### src/rtl/alu_pkg.sv
// Shared opcode/state encodings and flag bit positions for the sequential ALU.
package alu_pkg;

  typedef enum logic [2:0] {
    OP_ADD = 3'b000,
    OP_SUB = 3'b001,
    OP_AND = 3'b010,
    OP_OR  = 3'b011,
    OP_XOR = 3'b100,
    OP_LSL = 3'b101,
    OP_LSR = 3'b110,
    OP_MUL = 3'b111
  } alu_op_e;

  typedef enum logic [1:0] {
    S_IDLE = 2'd0,
    S_MUL  = 2'd1,
    S_DONE = 2'd2
  } state_e;

  localparam int N_IDX = 3;
  localparam int Z_IDX = 2;
  localparam int C_IDX = 1;
  localparam int V_IDX = 0;

  function automatic logic [3:0] pack_flags(input logic n, input logic z,
                                            input logic c, input logic v);
    logic [3:0] f;
    f        = '0;
    f[N_IDX] = n;
    f[Z_IDX] = z;
    f[C_IDX] = c;
    f[V_IDX] = v;
    return f;
  endfunction

endpackage

### src/rtl/seq_alu_if.sv
// Request/response handshake bundle between a requester and seq_alu.
interface seq_alu_if #(parameter int WIDTH = 32);
  logic             InValid;
  logic             InReady;
  logic [WIDTH-1:0] a;
  logic [WIDTH-1:0] b;
  logic [2:0]       ALUControl;
  logic             OutValid;
  logic             OutReady;
  logic [WIDTH-1:0] Result;
  logic [3:0]       ALUFlags;

  modport master (
    output InValid, a, b, ALUControl, OutReady,
    input  InReady, OutValid, Result, ALUFlags
  );

  modport slave (
    input  InValid, a, b, ALUControl, OutReady,
    output InReady, OutValid, Result, ALUFlags
  );
endinterface

### src/rtl/shift_add_mul.sv
// Unsigned shift-add multiplier: one partial product per cycle, WIDTH cycles after start.
module shift_add_mul #(
  parameter int WIDTH = 32
) (
  input  logic             clk,
  input  logic             rst_n,
  input  logic             start,
  input  logic [WIDTH-1:0] a,
  input  logic [WIDTH-1:0] b,
  output logic             done,
  output logic [WIDTH-1:0] product_lo,
  output logic             product_hi_nz
);
  localparam int CW = $clog2(WIDTH);

  logic [WIDTH-1:0]   r_mcand;
  logic [2*WIDTH-1:0] r_prod;
  logic [CW-1:0]      r_cnt;
  logic               r_busy;
  logic [WIDTH:0]     w_sum;
  logic [2*WIDTH-1:0] w_prod_nxt;

  // Low half starts as the multiplier; its LSB selects the add, then all shifts right.
  assign w_sum      = {1'b0, r_prod[2*WIDTH-1:WIDTH]} + (r_prod[0] ? {1'b0, r_mcand} : '0);
  assign w_prod_nxt = {w_sum, r_prod[WIDTH-1:1]};

  // Outputs reflect the step being taken this cycle, so the final edge can load them.
  assign done          = r_busy && (r_cnt == CW'(WIDTH-1));
  assign product_lo    = w_prod_nxt[WIDTH-1:0];
  assign product_hi_nz = |w_prod_nxt[2*WIDTH-1:WIDTH];

  always_ff @(posedge clk or negedge rst_n) begin
    if (!rst_n) begin
      r_mcand <= '0;
      r_prod  <= '0;
      r_cnt   <= '0;
      r_busy  <= 1'b0;
    end else if (start) begin
      r_mcand <= a;
      r_prod  <= {{WIDTH{1'b0}}, b};
      r_cnt   <= '0;
      r_busy  <= 1'b1;
    end else if (r_busy) begin
      r_prod <= w_prod_nxt;
      r_cnt  <= r_cnt + 1'b1;
      if (done) r_busy <= 1'b0;
    end
  end

endmodule

### src/rtl/seq_alu.sv
// Handshaked ALU: single-cycle ADD/SUB/logic/shift ops, WIDTH-cycle shift-add MUL.
module seq_alu
  import alu_pkg::*;
#(
  parameter int WIDTH = 32
) (
  input  logic     clk,
  input  logic     rst_n,
  seq_alu_if.slave bus
);
  localparam int SHW = $clog2(WIDTH);

  if (WIDTH < 8 || WIDTH > 64 || (WIDTH & (WIDTH - 1)) != 0) begin : g_bad_width
    $error("seq_alu: WIDTH must be a power of two between 8 and 64");
  end

  state_e           r_state, w_state_nxt;
  logic             w_in_ready, w_out_valid, w_accept, w_is_mul;
  logic             w_mul_done, w_mul_hi_nz;
  logic [WIDTH-1:0] w_mul_lo;
  alu_op_e          w_op;

  logic [WIDTH-1:0] w_b_op, w_res;
  logic [WIDTH:0]   w_add, w_shl, w_shr;
  logic             w_c, w_v;
  logic [3:0]       w_flags;
  logic [WIDTH-1:0] r_result;
  logic [3:0]       r_flags;

  assign w_op     = alu_op_e'(bus.ALUControl);
  assign w_is_mul = (w_op == OP_MUL);
  assign w_accept = bus.InValid && w_in_ready;

  always_ff @(posedge clk or negedge rst_n) begin
    if (!rst_n) r_state <= S_IDLE;
    else        r_state <= w_state_nxt;
  end

  always_comb begin
    w_state_nxt = r_state;
    case (r_state)
      S_IDLE: if (w_accept) w_state_nxt = w_is_mul ? S_MUL : S_DONE;
      S_MUL:  if (w_mul_done) w_state_nxt = S_DONE;
      S_DONE: begin
        if (w_accept)          w_state_nxt = w_is_mul ? S_MUL : S_DONE;
        else if (bus.OutReady) w_state_nxt = S_IDLE;
      end
      default: w_state_nxt = S_IDLE;
    endcase
  end

  always_comb begin
    w_in_ready  = 1'b0;
    w_out_valid = 1'b0;
    case (r_state)
      S_IDLE: w_in_ready = 1'b1;
      S_DONE: begin
        w_out_valid = 1'b1;
        w_in_ready  = bus.OutReady;
      end
      default: ;
    endcase
  end

  // One adder serves ADD and SUB: SUB is a + ~b + 1, selected by opcode bit 0.
  assign w_b_op = bus.ALUControl[0] ? ~bus.b : bus.b;
  assign w_add  = {1'b0, bus.a} + {1'b0, w_b_op} + {{WIDTH{1'b0}}, bus.ALUControl[0]};
  // The extra bit catches the last bit shifted out; it stays 0 for a zero shift.
  assign w_shl  = {1'b0, bus.a} << bus.b[SHW-1:0];
  assign w_shr  = {bus.a, 1'b0} >> bus.b[SHW-1:0];

  always_comb begin
    w_res = '0;
    w_c   = 1'b0;
    w_v   = 1'b0;
    case (w_op)
      OP_ADD, OP_SUB: begin
        w_res = w_add[WIDTH-1:0];
        w_c   = w_add[WIDTH];
        w_v   = (bus.a[WIDTH-1] == w_b_op[WIDTH-1]) && (w_add[WIDTH-1] != bus.a[WIDTH-1]);
      end
      OP_AND: w_res = bus.a & bus.b;
      OP_OR:  w_res = bus.a | bus.b;
      OP_XOR: w_res = bus.a ^ bus.b;
      OP_LSL: begin
        w_res = w_shl[WIDTH-1:0];
        w_c   = w_shl[WIDTH];
      end
      OP_LSR: begin
        w_res = w_shr[WIDTH:1];
        w_c   = w_shr[0];
      end
      default: ;
    endcase
  end

  assign w_flags = pack_flags(w_res[WIDTH-1], ~|w_res, w_c, w_v);

  shift_add_mul #(.WIDTH(WIDTH)) u_mul (
    .clk          (clk),
    .rst_n        (rst_n),
    .start        (w_accept && w_is_mul),
    .a            (bus.a),
    .b            (bus.b),
    .done         (w_mul_done),
    .product_lo   (w_mul_lo),
    .product_hi_nz(w_mul_hi_nz)
  );

  always_ff @(posedge clk or negedge rst_n) begin
    if (!rst_n) begin
      r_result <= '0;
      r_flags  <= '0;
    end else if (w_accept && !w_is_mul) begin
      r_result <= w_res;
      r_flags  <= w_flags;
    end else if (r_state == S_MUL && w_mul_done) begin
      r_result <= w_mul_lo;
      r_flags  <= pack_flags(w_mul_lo[WIDTH-1], ~|w_mul_lo, w_mul_hi_nz, 1'b0);
    end
  end

  assign bus.InReady  = w_in_ready;
  assign bus.OutValid = w_out_valid;
  assign bus.Result   = r_result;
  assign bus.ALUFlags = r_flags;

endmodule

### src/flat_wrapper.sv
// flat-port wrapper written by rule: the top's interface ports become plain ports
module seq_alu_flat import alu_pkg::*;
#(
  parameter int WIDTH = 32
)
  (clk, rst_n, bus_InValid, bus_a, bus_b, bus_ALUControl, bus_OutReady, bus_InReady, bus_OutValid, bus_Result, bus_ALUFlags);
  seq_alu_if #(.WIDTH(WIDTH)) bus_i ();
  input  logic clk;
  input  logic rst_n;
  input wire logic [$bits(bus_i.InValid)-1:0] bus_InValid;
  input wire logic [$bits(bus_i.a)-1:0] bus_a;
  input wire logic [$bits(bus_i.b)-1:0] bus_b;
  input wire logic [$bits(bus_i.ALUControl)-1:0] bus_ALUControl;
  input wire logic [$bits(bus_i.OutReady)-1:0] bus_OutReady;
  output wire logic [$bits(bus_i.InReady)-1:0] bus_InReady;
  output wire logic [$bits(bus_i.OutValid)-1:0] bus_OutValid;
  output wire logic [$bits(bus_i.Result)-1:0] bus_Result;
  output wire logic [$bits(bus_i.ALUFlags)-1:0] bus_ALUFlags;
  assign bus_i.InValid = bus_InValid;
  assign bus_i.a = bus_a;
  assign bus_i.b = bus_b;
  assign bus_i.ALUControl = bus_ALUControl;
  assign bus_i.OutReady = bus_OutReady;
  assign bus_InReady = bus_i.InReady;
  assign bus_OutValid = bus_i.OutValid;
  assign bus_Result = bus_i.Result;
  assign bus_ALUFlags = bus_i.ALUFlags;
  seq_alu #(.WIDTH(WIDTH)) u_core (.clk(clk), .rst_n(rst_n), .bus(bus_i));
endmodule
### config.mk
export PLATFORM = asap7
export DESIGN_NAME = seq_alu_flat
export DESIGN_NICKNAME = d
export VERILOG_FILES = /design/src/rtl/alu_pkg.sv /design/src/rtl/seq_alu_if.sv /design/src/rtl/shift_add_mul.sv /design/src/rtl/seq_alu.sv /design/src/flat_wrapper.sv
export SDC_FILE = /design/constraint.sdc
export NUM_CORES = 1
export LEC_CHECK = 0
export ABC_AREA = 0
export BUFFER_PORTS_ARGS = -buffer_cell BUFx2_ASAP7_75t_R
export CAP_MARGIN = 25
export CORE_MARGIN = 1.5
export CORE_UTILIZATION = 52
export CORNER = BC
export CTS_CLUSTER_SIZE = 12
export DETAILED_ROUTE_END_ITERATION = 10
export PLACE_DENSITY = 0.82
export SLEW_MARGIN = 20
export SYNTH_ARGS = -nofsm -noshare
export SYNTH_HDL_FRONTEND = slang
export SYNTH_SLANG_ARGS = --single-unit
### constraint.sdc
# times in ps, capacitances in fF
create_clock -name clk -period 650 [get_ports clk]
set_input_delay 162.5 -clock clk [delete_from_list [all_inputs] [get_ports clk]]
set_output_delay 162.5 -clock clk [all_outputs]
set_load 5 [all_outputs]
==> impl_metrics.toml, run 1 <==
[synthesis]
synthTopCellsByArea = "DFFASRHQNx1 17%, OA211x2 8.3%, AO21x1 7.7%"
synthFlopType = "DFFASRHQNx1"
synth_cell_types = 47
synth-seq-cells = 139
synth_async_sr_flop_share = 1.000
synth_top_cells_by_count = "266 x AO21x1, 239 x BUFx2, 230 x INVx1"
synth.most_common_cell = "AO21x1"
yosys.area.top_type = "DFFASRHQNx1"
ys_warn_count = 1
syn_avg_cell_area_um2 = 0.1163
ys_seq_area_frac = 0.1749
postSynthCellCount = 2590
netlist_area_um2 = 301.3
synth_top_cell_area_share = 0.1749

[worst_hold_path]
hold_path_class = "flop to flop"
hold_start = "u_core.bus.Result[3]$_DFFE_PN0P_"
whs_endpoint = "u_core.bus.Result[3]$_DFFE_PN0P_"
hold_path_depth = 1

[critical_path]
crit_required_ps = 692
rr_endpoint = "u_core.bus.ALUFlags[1]$_DFFE_PN0P_"
worstPathCellList = "BUFx2 > BUFx6f > XNOR2x2 > XNOR2x2 > AND2x2 > OA211x2 > OR4x1 > AO211x2 > NAND2x1 > OA211x2 > OA211x2 > AND5x1 > AO21x1"
worst_ep_arrival_time_ps = 589
startpoint_type = "input port"
r2r_cells = 12
cpPeakStageDelay_ps = 55
cpMostUsedCell = "OA211x2"
critical-path-top-delay-family = "compound AO/OA/AOI/OAI gates"
cp_num_buf_inv = 2
cp_max_fo = 104
regToRegSetupSlack_ps = 149
endpoint_kind = "flop"
critical_path_class = "input port to flop"
slowest_stage = "XNOR2x2"
r2r_start = "u_core.u_mul.r_prod[0]$_DFFE_PN0P_"

[sta]
hold_viol = 0
period_share = 0.8415
max-slew-margin-rel = -0.1003
tightest_slew_ps = 352.1
max_clock_freq_ghz = 1.828
setup_tns_ps = 0
setup_violations = 0
skew_ps = 10.72
rsz0062_at_grt = "false"
period_minus_slack_ps = 547.0
report.final.slew_viol_count = 43

[final_layout]
areaGrowthSynthToFinish_pct = 3.344
fillCellCount = 2866
drive_gt1_frac = 0.4080
num-nets-final = 2703
antennaDiodeCount = 0
instances_no_fill = 2816
fin_area_um2 = 311.3

[route]
ant_nets = 0
wirelength_mm = 8.814
dr_wl_m3_mm = 4.088
post-route-drc-count = 0
drtIter0Drc = 849
vias_per_cell = 9.462
detail_route.first_pass.iterations = 4
wl_m4_mm = 1.708
post_drt_wl_per_cell_um = 3.130
vias = 26650
wl_m2_mm = 2.731

[power_and_ir_drop]
sequentialPowerShare = 0.235
internal-power_mw = 1.745
p_switching_mw = 1.250
p_comb_frac = 0.618
power.density_nw_per_um2 = 9620
power.leakage_nw = 189.7
vdd_drop_max_uv = 4374
swShare = 0.4172
clock_power_share = 0.146

[clock_network]
cts_tree = "built"
htree_levels = 4
cts_hold_buf = 0
clkLatencyLatePin_ps = 65
cts_root_buf = "BUFx8"
ctsResizeCount = 0
cts_setup_buffers = 0
cts_max_path_buffers = 2
numCtsBuffers = 17
clock_sinks = 139
clk_pin_slew_ps = 9

[placed_design]
io_buffers = 108
placed_area_um2 = 304.4
placed_cells = 2787
routabilityCongestion = 0.6755
hpwlAfterDp_mm = 6.749

[floorplan]
die_h_um = 27.07
core_area_um2 = 571.0
initial_core_util = 0.5277
fp.dieArea_um2 = 732.7
rows = 88
fp.dieW_um = 27.07
pin_count = 109

[global_route]
track_usage = 0.1377
grt_pass1_vias = 22020
grt_max_degree = 105
grt_overflow = 0
grt_first_pass_wirelength_mm = 12.77

[job]
drv_cap = 0

[outcome]
outcome = "finished, violations left"
violations = "max-slew violations"
flip-flops by register name, summed over array words and instances, names as in the netlist:
name                  count
u_core.u_mul.r_mcand     32
u_core.bus.Result        32
u_core.u_mul.r_cnt        5
u_core.u_mul.r_prod      64
u_core.r_state            2
u_core.bus.ALUFlags       3
u_core.u_mul.r_busy       1
layer usage:
| layer | vias up | GRT usage | share of wire |
|---|---|---|---|
| M2 | 14300 | 0.3248 | 0.31 |
| M3 | 2861 | 0.2639 | 0.46 |
| M6 | 0 | 0 | 0.0029 |
| M1 | 9221 | - | - |
| M5 | 15 | 0.02807 | 0.029 |
| M7 | - | 0 | 0 |
| M4 | 252 | 0.05614 | 0.19 |
power by group through the flow:
| stage | clock, mW | sequential, mW | combinational [mW] |
|---|---|---|---|
| floorplan | 0 | 0.567 | 1.80 |
| global placement | 0 | 0.700 | 1.80 |
| detailed placement | 0 | 0.704 | 1.82 |
| CTS | 0.440 | 0.700 | 1.82 |
| global route | 0.450 | 0.713 | 1.90 |
| finish | 0.439 | 0.705 | 1.85 |
kinds of logic after synthesis:
| group | count (synthesis) | share of synthesized area |
|---|---|---|
| buf+inv | 481 | 0.09636 |
| compound gates | 902 | 0.3552 |
| xor+xnor | 155 | 0.08251 |
| fa+ha+maj | 85 | 0.03751 |
| simple gates | 827 | 0.2534 |
| flops | 139 | 0.1749 |
| other cells | 1 | 0.0001452 |
how the worst max path moves through the flow:
stage                                       start  depth (start not counted)  slack (ps)                            endpoint
6_report                        bus_ALUControl[0]                         13         103  u_core.bus.ALUFlags[2]$_DFFE_PN0P_
3_3_place_gp                    bus_ALUControl[0]                         13         122  u_core.bus.ALUFlags[2]$_DFFE_PN0P_
5_1_grt                         bus_ALUControl[0]                         13         141  u_core.bus.ALUFlags[2]$_DFFE_PN0P_
3_5_place_dp                    bus_ALUControl[0]                         13         118  u_core.bus.ALUFlags[2]$_DFFE_PN0P_
4_1_cts        u_core.u_mul.r_prod[0]$_DFFE_PN0P_                         13         165  u_core.bus.ALUFlags[1]$_DFFE_PN0P_
2_1_floorplan                   bus_ALUControl[0]                         18          39  u_core.bus.ALUFlags[2]$_DFFE_PN0P_
area by class of cell:
cell class / instances / area (µm²) / share of cell area
clock buffers: 24 / 6.546 / 0.02103
flip-flops and latches: 139 / 52.69 / 0.1692
repair buffers: 133 / 10.85 / 0.03484
clock inverters: 5 / 0.3937 / 0.001264
tie cells: 139 / 6.080 / 0.01953
well taps: 176 / 5.132 / 0.01648
multi-input cells: 1969 / 219.5 / 0.7050
inverters: 231 / 10.15 / 0.03259
cell usage in the layout (no fill, tap or decap), drive strengths merged, types with 3 or more instances in the layout:
cell and n:
AO33 3, AO22 14, OR3 129, OAI21 28
TIEHI 139, XOR2 14, AO211 20, OR5 22
INV 236, DFFASRHQN 139, OAI22 7, OA31 16
OA33 9, NAND2 197, AND3 92, XNOR2 141
OA22 20, OA211 215, AND5 10, MAJ 83
OR2 74, AO21 266, AOI21 43, OA221 8
AOI211 9, NOR3 15, NOR2 97, OA222 19
OR4 41, BUF 157, NAND3 12, AO31 23
AO221 18, AO32 19, AND4 24, OA21 149
AND2 114, AOI22 12
stage by stage:
step           utilization  hold WS (ps)  setup slack [ps]  power (mW)
3_5_place_dp        0.5331         43.09             118.1       2.521
4_1_cts             0.5453         43.30             164.6       2.964
3_3_place_gp        0.5326         42.69             122.1       2.496
2_1_floorplan            -         37.27             39.35       2.364
6_report            0.5453         44.94             103.0       2.995
5_1_grt             0.5453         43.96             141.2       3.067
No activity file was read; power rests on OpenSTA's default activity.
==> inputs of run 2 (changes only) <==
- PLACE_DENSITY: 0.82 -> 0.85
- clock period: 650 -> 445 ps (I/O delays scaled with it)
==> impl_metrics.toml, run 2 (synthesized netlist as in run 1, its figures left out) <==
[job]
drv_cap = 0

[floorplan]
core_area_um2 = 571.0
initial_core_util = 0.5277
pin_count = 109
die_h_um = 27.07
rows = 88
fp.dieW_um = 27.07
fp.dieArea_um2 = 732.7

[sta]
report.final.slew_viol_count = 0
tightest_slew_ps = 213.8
hold_viol = 0
setup_violations = 1
skew_ps = 6.714
period_share = 1.005
max-slew-margin-rel = 0.3319
max_clock_freq_ghz = 2.236
period_minus_slack_ps = 447.3
layout_setup_ws_ps = -2.288
rsz0062_at_grt = "false"
setup_tns_ps = -2.288

[final_layout]
areaGrowthSynthToFinish_pct = 7.540
fillCellCount = 2670
layout_commonest_cell = "AO21x1"
seq_area_um2 = 52.69
fin_util = 0.5674
drive_gt1_frac = 0.4369
regMostFlops = "u_core.u_mul.r_prod"
num-nets-final = 2834
instances_no_fill = 2950
multi_input_area_um2 = 219.6
antennaDiodeCount = 0
layout_common_cells = "266 x AO21x1, 228 x INVx1, 215 x OA211x2"
largest_reg_flops = 64

[route]
vias = 27270
post_drt_wl_per_cell_um = 3.070
detail_route.first_pass.iterations = 4
wl_m4_mm = 1.869
drtIter0Drc = 993
post-route-drc-count = 0
wl_m2_mm = 2.566
dr_wl_m3_mm = 4.202
wirelength_mm = 9.056
vias_per_cell = 9.244
ant_nets = 0

[clock_network]
clock_sinks = 139
cts_root_buf = "BUFx8"
cts_setup_buffers = 0
htree_levels = 4
clkLatencyLatePin_ps = 65
numCtsBuffers = 17
cts_max_path_buffers = 2
clk_pin_slew_ps = 10
cts_hold_buf = 0
ctsResizeCount = 0
cts_tree = "built"

[power_and_ir_drop]
power.density_nw_per_um2 = 13820
power.leakage_nw = 200.8
vdd_drop_max_uv = 5862

[critical_path]
endpoint_kind = "flop"
crit_required_ps = 499
cp_max_fo = 75
worst_ep_arrival_time_ps = 501
startpoint_type = "flop"
critical_path_class = "flop to flop"

[global_route]
grt_first_pass_wirelength_mm = 13.20
track_usage = 0.1421
grt_max_degree = 76
grt_pass1_vias = 23230
grt_overflow = 0

[worst_hold_path]
hold_path_class = "flop to flop"

[outcome]
outcome = "finished, violations left"
violations = "negative setup slack"

[placed_design]
hpwlAfterDp_mm = 7.172
pre_cts_ws_ps = 10.10
routabilityCongestion = 0.7114
placed_cells = 2918
io_buffers = 108
[run 2: cell type report]
type                       instances  area share
clock buffer                      29     0.02214
clock inverter                     3   0.0007650
inverter                         231     0.03132
multi-input combinational       1969      0.6777
sequential                       139      0.1626
tap                              176     0.01584
tie                              139     0.01877
timing repair buffer             264     0.07083
[run 2: per-stage QoR]
stage / hold WS, ps / area (µm²) / total power, mW
floorplan: 37.27 / 309.7 / 3.496
global placement: 39.08 / 316.6 / 3.702
detailed placement: 41.79 / 316.6 / 3.747
CTS: 41.96 / 324.0 / 4.432
global route: 42.44 / 324.0 / 4.576
finish: 42.30 / 324.0 / 4.479
[run 2: report_power, final]
| group | total, mW | internal (mW) | leakage [nW] | switching, mW |
|---|---|---|---|---|
| sequential | 1.02 | 0.709 | 16.1 | 0.309 |
| combinational | 2.79 | 1.46 | 177 | 1.33 |
| clock | 0.673 | 0.455 | 7.17 | 0.219 |
| total | 4.48 | 2.62 | 201 | 1.85 |
[run 2: path summary, 6_finish.rpt]
path | depth (start not counted) | start | slack [ps] | to
max in group asynchronous | 2 | rst_n | 274 | u_core.u_mul.r_cnt[2]$_DFFE_PN0P_
setup / recovery | 11 | u_core.u_mul.r_prod[0]$_DFFE_PN0P_ | -2 | u_core.bus.ALUFlags[1]$_DFFE_PN0P_
setup reg to reg | 11 | u_core.u_mul.r_prod[0]$_DFFE_PN0P_ | -2 | u_core.bus.ALUFlags[1]$_DFFE_PN0P_
min in group asynchronous | 1 | rst_n | 60 | u_core.u_mul.r_prod[52]$_DFFE_PN0P_
hold / removal | 1 | u_core.bus.Result[3]$_DFFE_PN0P_ | 42 | u_core.bus.Result[3]$_DFFE_PN0P_
hold reg to reg | 1 | u_core.bus.Result[3]$_DFFE_PN0P_ | 42 | u_core.bus.Result[3]$_DFFE_PN0P_
[run 2: routing by layer]
| metal | share of wire | track usage | up-vias |
|---|---|---|---|
| M1 | - | - | 9485 |
| M2 | 0.28 | 0.3093 | 14300 |
| M3 | 0.46 | 0.2774 | 3091 |
| M4 | 0.21 | 0.06752 | 355 |
| M5 | 0.042 | 0.03878 | 29 |
| M6 | 0.0020 | 0.00008409 | 11 |
| M7 | 0.0023 | 0.003127 | - |
[run 2: worst max-delay path, cell delays in order (launching register included)]
cell and delay [ps]:
DFFASRHQNx1 52, BUFx6f 27, OR5x1 50, AO33x2 39, OR3x2 32, AND4x1 18, OR3x1 21, OR5x1 35
OR5x1 27, OR5x1 30, OR4x1 28, OA31x2 17
==> inputs of run 3 (changes only) <==
- CTS_BUF_LIST: default -> BUFx8_ASAP7_75t_R
- SYNTH_HIERARCHICAL: default -> 1
- SYNTH_MINIMUM_KEEP_SIZE: default -> 0
==> impl_metrics.toml, run 3 <==
[outcome]
outcome = "finished clean"

[clock_network]
htree_levels = 4
cts_tree = "built"
numCtsBuffers = 17
clock_sinks = 139
cts_hold_buf = 0
clkLatencyLatePin_ps = 53
clk_pin_slew_ps = 14
cts_root_buf = "BUFx8"
cts_setup_buffers = 0
ctsResizeCount = 0
cts_max_path_buffers = 2

[final_layout]
largest_reg_flops = 64
layout_common_cells = "239 x OA211x2, 236 x AO21x1, 207 x INVx1"
num-nets-final = 2835
fillCellCount = 2715
regMostFlops = "u_core/u_mul/r_prod"
areaGrowthSynthToFinish_pct = 7.768
drive_gt1_frac = 0.4620
antennaDiodeCount = 0
layout_commonest_cell = "OA211x2"

[job]
drv_cap = 0

[power_and_ir_drop]
clock_power_share = 0.087
p_switching_mw = 1.965
report.power.total_mw = 4.590
swShare = 0.4282
p_comb_frac = 0.691
sequentialPowerShare = 0.222
vdd_drop_max_uv = 6643
power.leakage_nw = 201.8
internal-power_mw = 2.624
power.density_nw_per_um2 = 14250

[route]
detail_route.first_pass.iterations = 5
post_drt_wl_per_cell_um = 2.985
wirelength_mm = 8.808
drtIter0Drc = 895
vias_per_cell = 9.107
vias = 26880
post-route-drc-count = 0
ant_nets = 0

[placed_design]
pre_cts_ws_ps = -0.8446
routabilityCongestion = 0.7255
io_buffers = 108
hpwlAfterDp_mm = 7.069

[sta]
setup_violations = 0
setup_tns_ps = 0
skew_ps = 5.874
report.final.slew_viol_count = 0
max-slew-margin-rel = 0.3654
period_share = 0.9763
hold_viol = 0
layout_setup_ws_ps = 10.55
tightest_slew_ps = 203.1
whs_ps = 50.19
rsz0062_at_grt = "false"
period_minus_slack_ps = 434.5
max_clock_freq_ghz = 2.302

[floorplan]
die_h_um = 26.98
rows = 88
initial_core_util = 0.5260
core_area_um2 = 568.4
fp.dieArea_um2 = 727.8
pin_count = 109
fp.dieW_um = 26.98

[synthesis]
netlist_area_um2 = 299.0
synth_top_cells_by_count = "239 x OA211x2, 236 x AO21x1, 205 x INVx1"
yosys.area.top_type = "DFFASRHQNx1"
syn_avg_cell_area_um2 = 0.1179
ys_seq_area_frac = 0.1762
synth_top_cell_area_share = 0.1762
synthTopCellsByArea = "DFFASRHQNx1 18%, OA211x2 9.3%, AO21x1 6.9%"
postSynthCellCount = 2535
synth_cell_types = 60
synth_async_sr_flop_share = 1.000
synthFlopType = "DFFASRHQNx1"
synth.most_common_cell = "OA211x2"
synth-seq-cells = 139
ys_warn_count = 34

[critical_path]
rr_endpoint = "u_core/bus.ALUFlags[1]$_DFFE_PN0P_"
worst_ep_arrival_time_ps = 479
crit_required_ps = 490
critical_path_class = "flop to flop"
r2r_cells = 14
regToRegSetupSlack_ps = 11
startpoint = "u_core/u_mul/r_prod[0]$_DFFE_PN0P_"
startpoint_type = "flop"
cp_max_fo = 34
r2r_start = "u_core/u_mul/r_prod[0]$_DFFE_PN0P_"
endpoint_kind = "flop"

[global_route]
grt_overflow = 0
grt_max_degree = 94
grt_pass1_vias = 22990
grt_first_pass_wirelength_mm = 12.93
track_usage = 0.1391

[worst_hold_path]
hold_start = "u_core/bus.ALUFlags[0]$_DFFE_PN0P_"
whs_endpoint = "u_core/bus.ALUFlags[0]$_DFFE_PN0P_"
hold_path_class = "flop to flop"
hold_path_depth = 2
-- run 3: changes by cell type in the layout (fill, tap and decap cells not counted), sizes merged, moves of 29 or more --
| cell | before | now |
|---|---|---|
| XOR2 | 14 | 58 |
| AND3 | 92 | 53 |
| AO21 | 266 | 237 |
| BUF | 293 | 340 |
| AND2 | 114 | 144 |
| MAJ | 83 | 53 |
-- run 3: power by group through the flow --
stage	sequential, mW	combinational [mW]	clock, mW
floorplan	0.902	2.94	0
global placement	1.01	3.07	0
detailed placement	1.02	3.11	0
CTS	1.01	3.13	0.400
global route	1.03	3.26	0.415
finish	1.02	3.17	0.400
-- run 3: logic make-up after synthesis --
logic type / synth area share
AO/OA/AOI/OAI: 0.3692
other: 0.0002926
buffers and inverters: 0.1005
XOR/XNOR: 0.09470
flip-flops: 0.1762
adder cells (fa/ha/maj): 0.02463
AND/OR/NAND/NOR: 0.2345
-- run 3: worst max-delay path by stage --
stage                                          to  slack, ps  cells past startpoint
2_1_floorplan  u_core/bus.ALUFlags[2]$_DFFE_PN0P_         -6                     16
3_3_place_gp   u_core/bus.ALUFlags[2]$_DFFE_PN0P_        0.4                     14
3_5_place_dp   u_core/bus.ALUFlags[2]$_DFFE_PN0P_       -0.8                     14
4_1_cts        u_core/bus.ALUFlags[1]$_DFFE_PN0P_         17                     14
5_1_grt        u_core/bus.ALUFlags[1]$_DFFE_PN0P_          7                     14
6_report       u_core/bus.ALUFlags[1]$_DFFE_PN0P_         11                     14
-- run 3: final cells by class --
type,instances,area (µm²),area share
Clock inverter,13,0.9331,0.002896
Tap cell,176,5.132,0.01593
Timing Repair Buffer,321,28.58,0.08869
Inverter,210,9.273,0.02878
Sequential cell,139,52.69,0.1635
Multi-Input combinational cell,1934,216.2,0.6710
Tie cell,139,6.080,0.01887
Clock buffer,19,3.324,0.01032
-- run 3: metal layers --
layer  vias to the layer above  share of wire  wire, µm  track usage
M1                        9359              -         -            -
M2                       14070           0.30      2624       0.3100
M3                        3083           0.46      4010       0.2661
M4                         325           0.20      1730      0.06353
M5                          29          0.046       404      0.04144
M6                           8         0.0026        23    0.0001682
M7                           -         0.0017        15     0.002212
-- run 3: stage by stage --
stage / instances / instance area (µm²) / util
floorplan: 2672 / 306.4 / -
global placement: 2916 / 317.5 / 0.5585
detailed placement: 2916 / 317.5 / 0.5585
CTS: 2948 / 321.7 / 0.5660
global route: 2951 / 322.2 / 0.5669
finish: 2951 / 322.2 / 0.5669
-- run 3: critical path: stages, from the launching register on --
cell	delay [ps]
DFFASRHQNx1	58
BUFx3	27
BUFx6f	24
OR2x2	26
AO221x1	21
AO32x1	36
AOI221x1	31
BUFx3	24
OA21x2	20
OA21x2	19
OR4x1	26
OR5x1	30
OR4x1	29
AND2x2	18
AO221x1	22
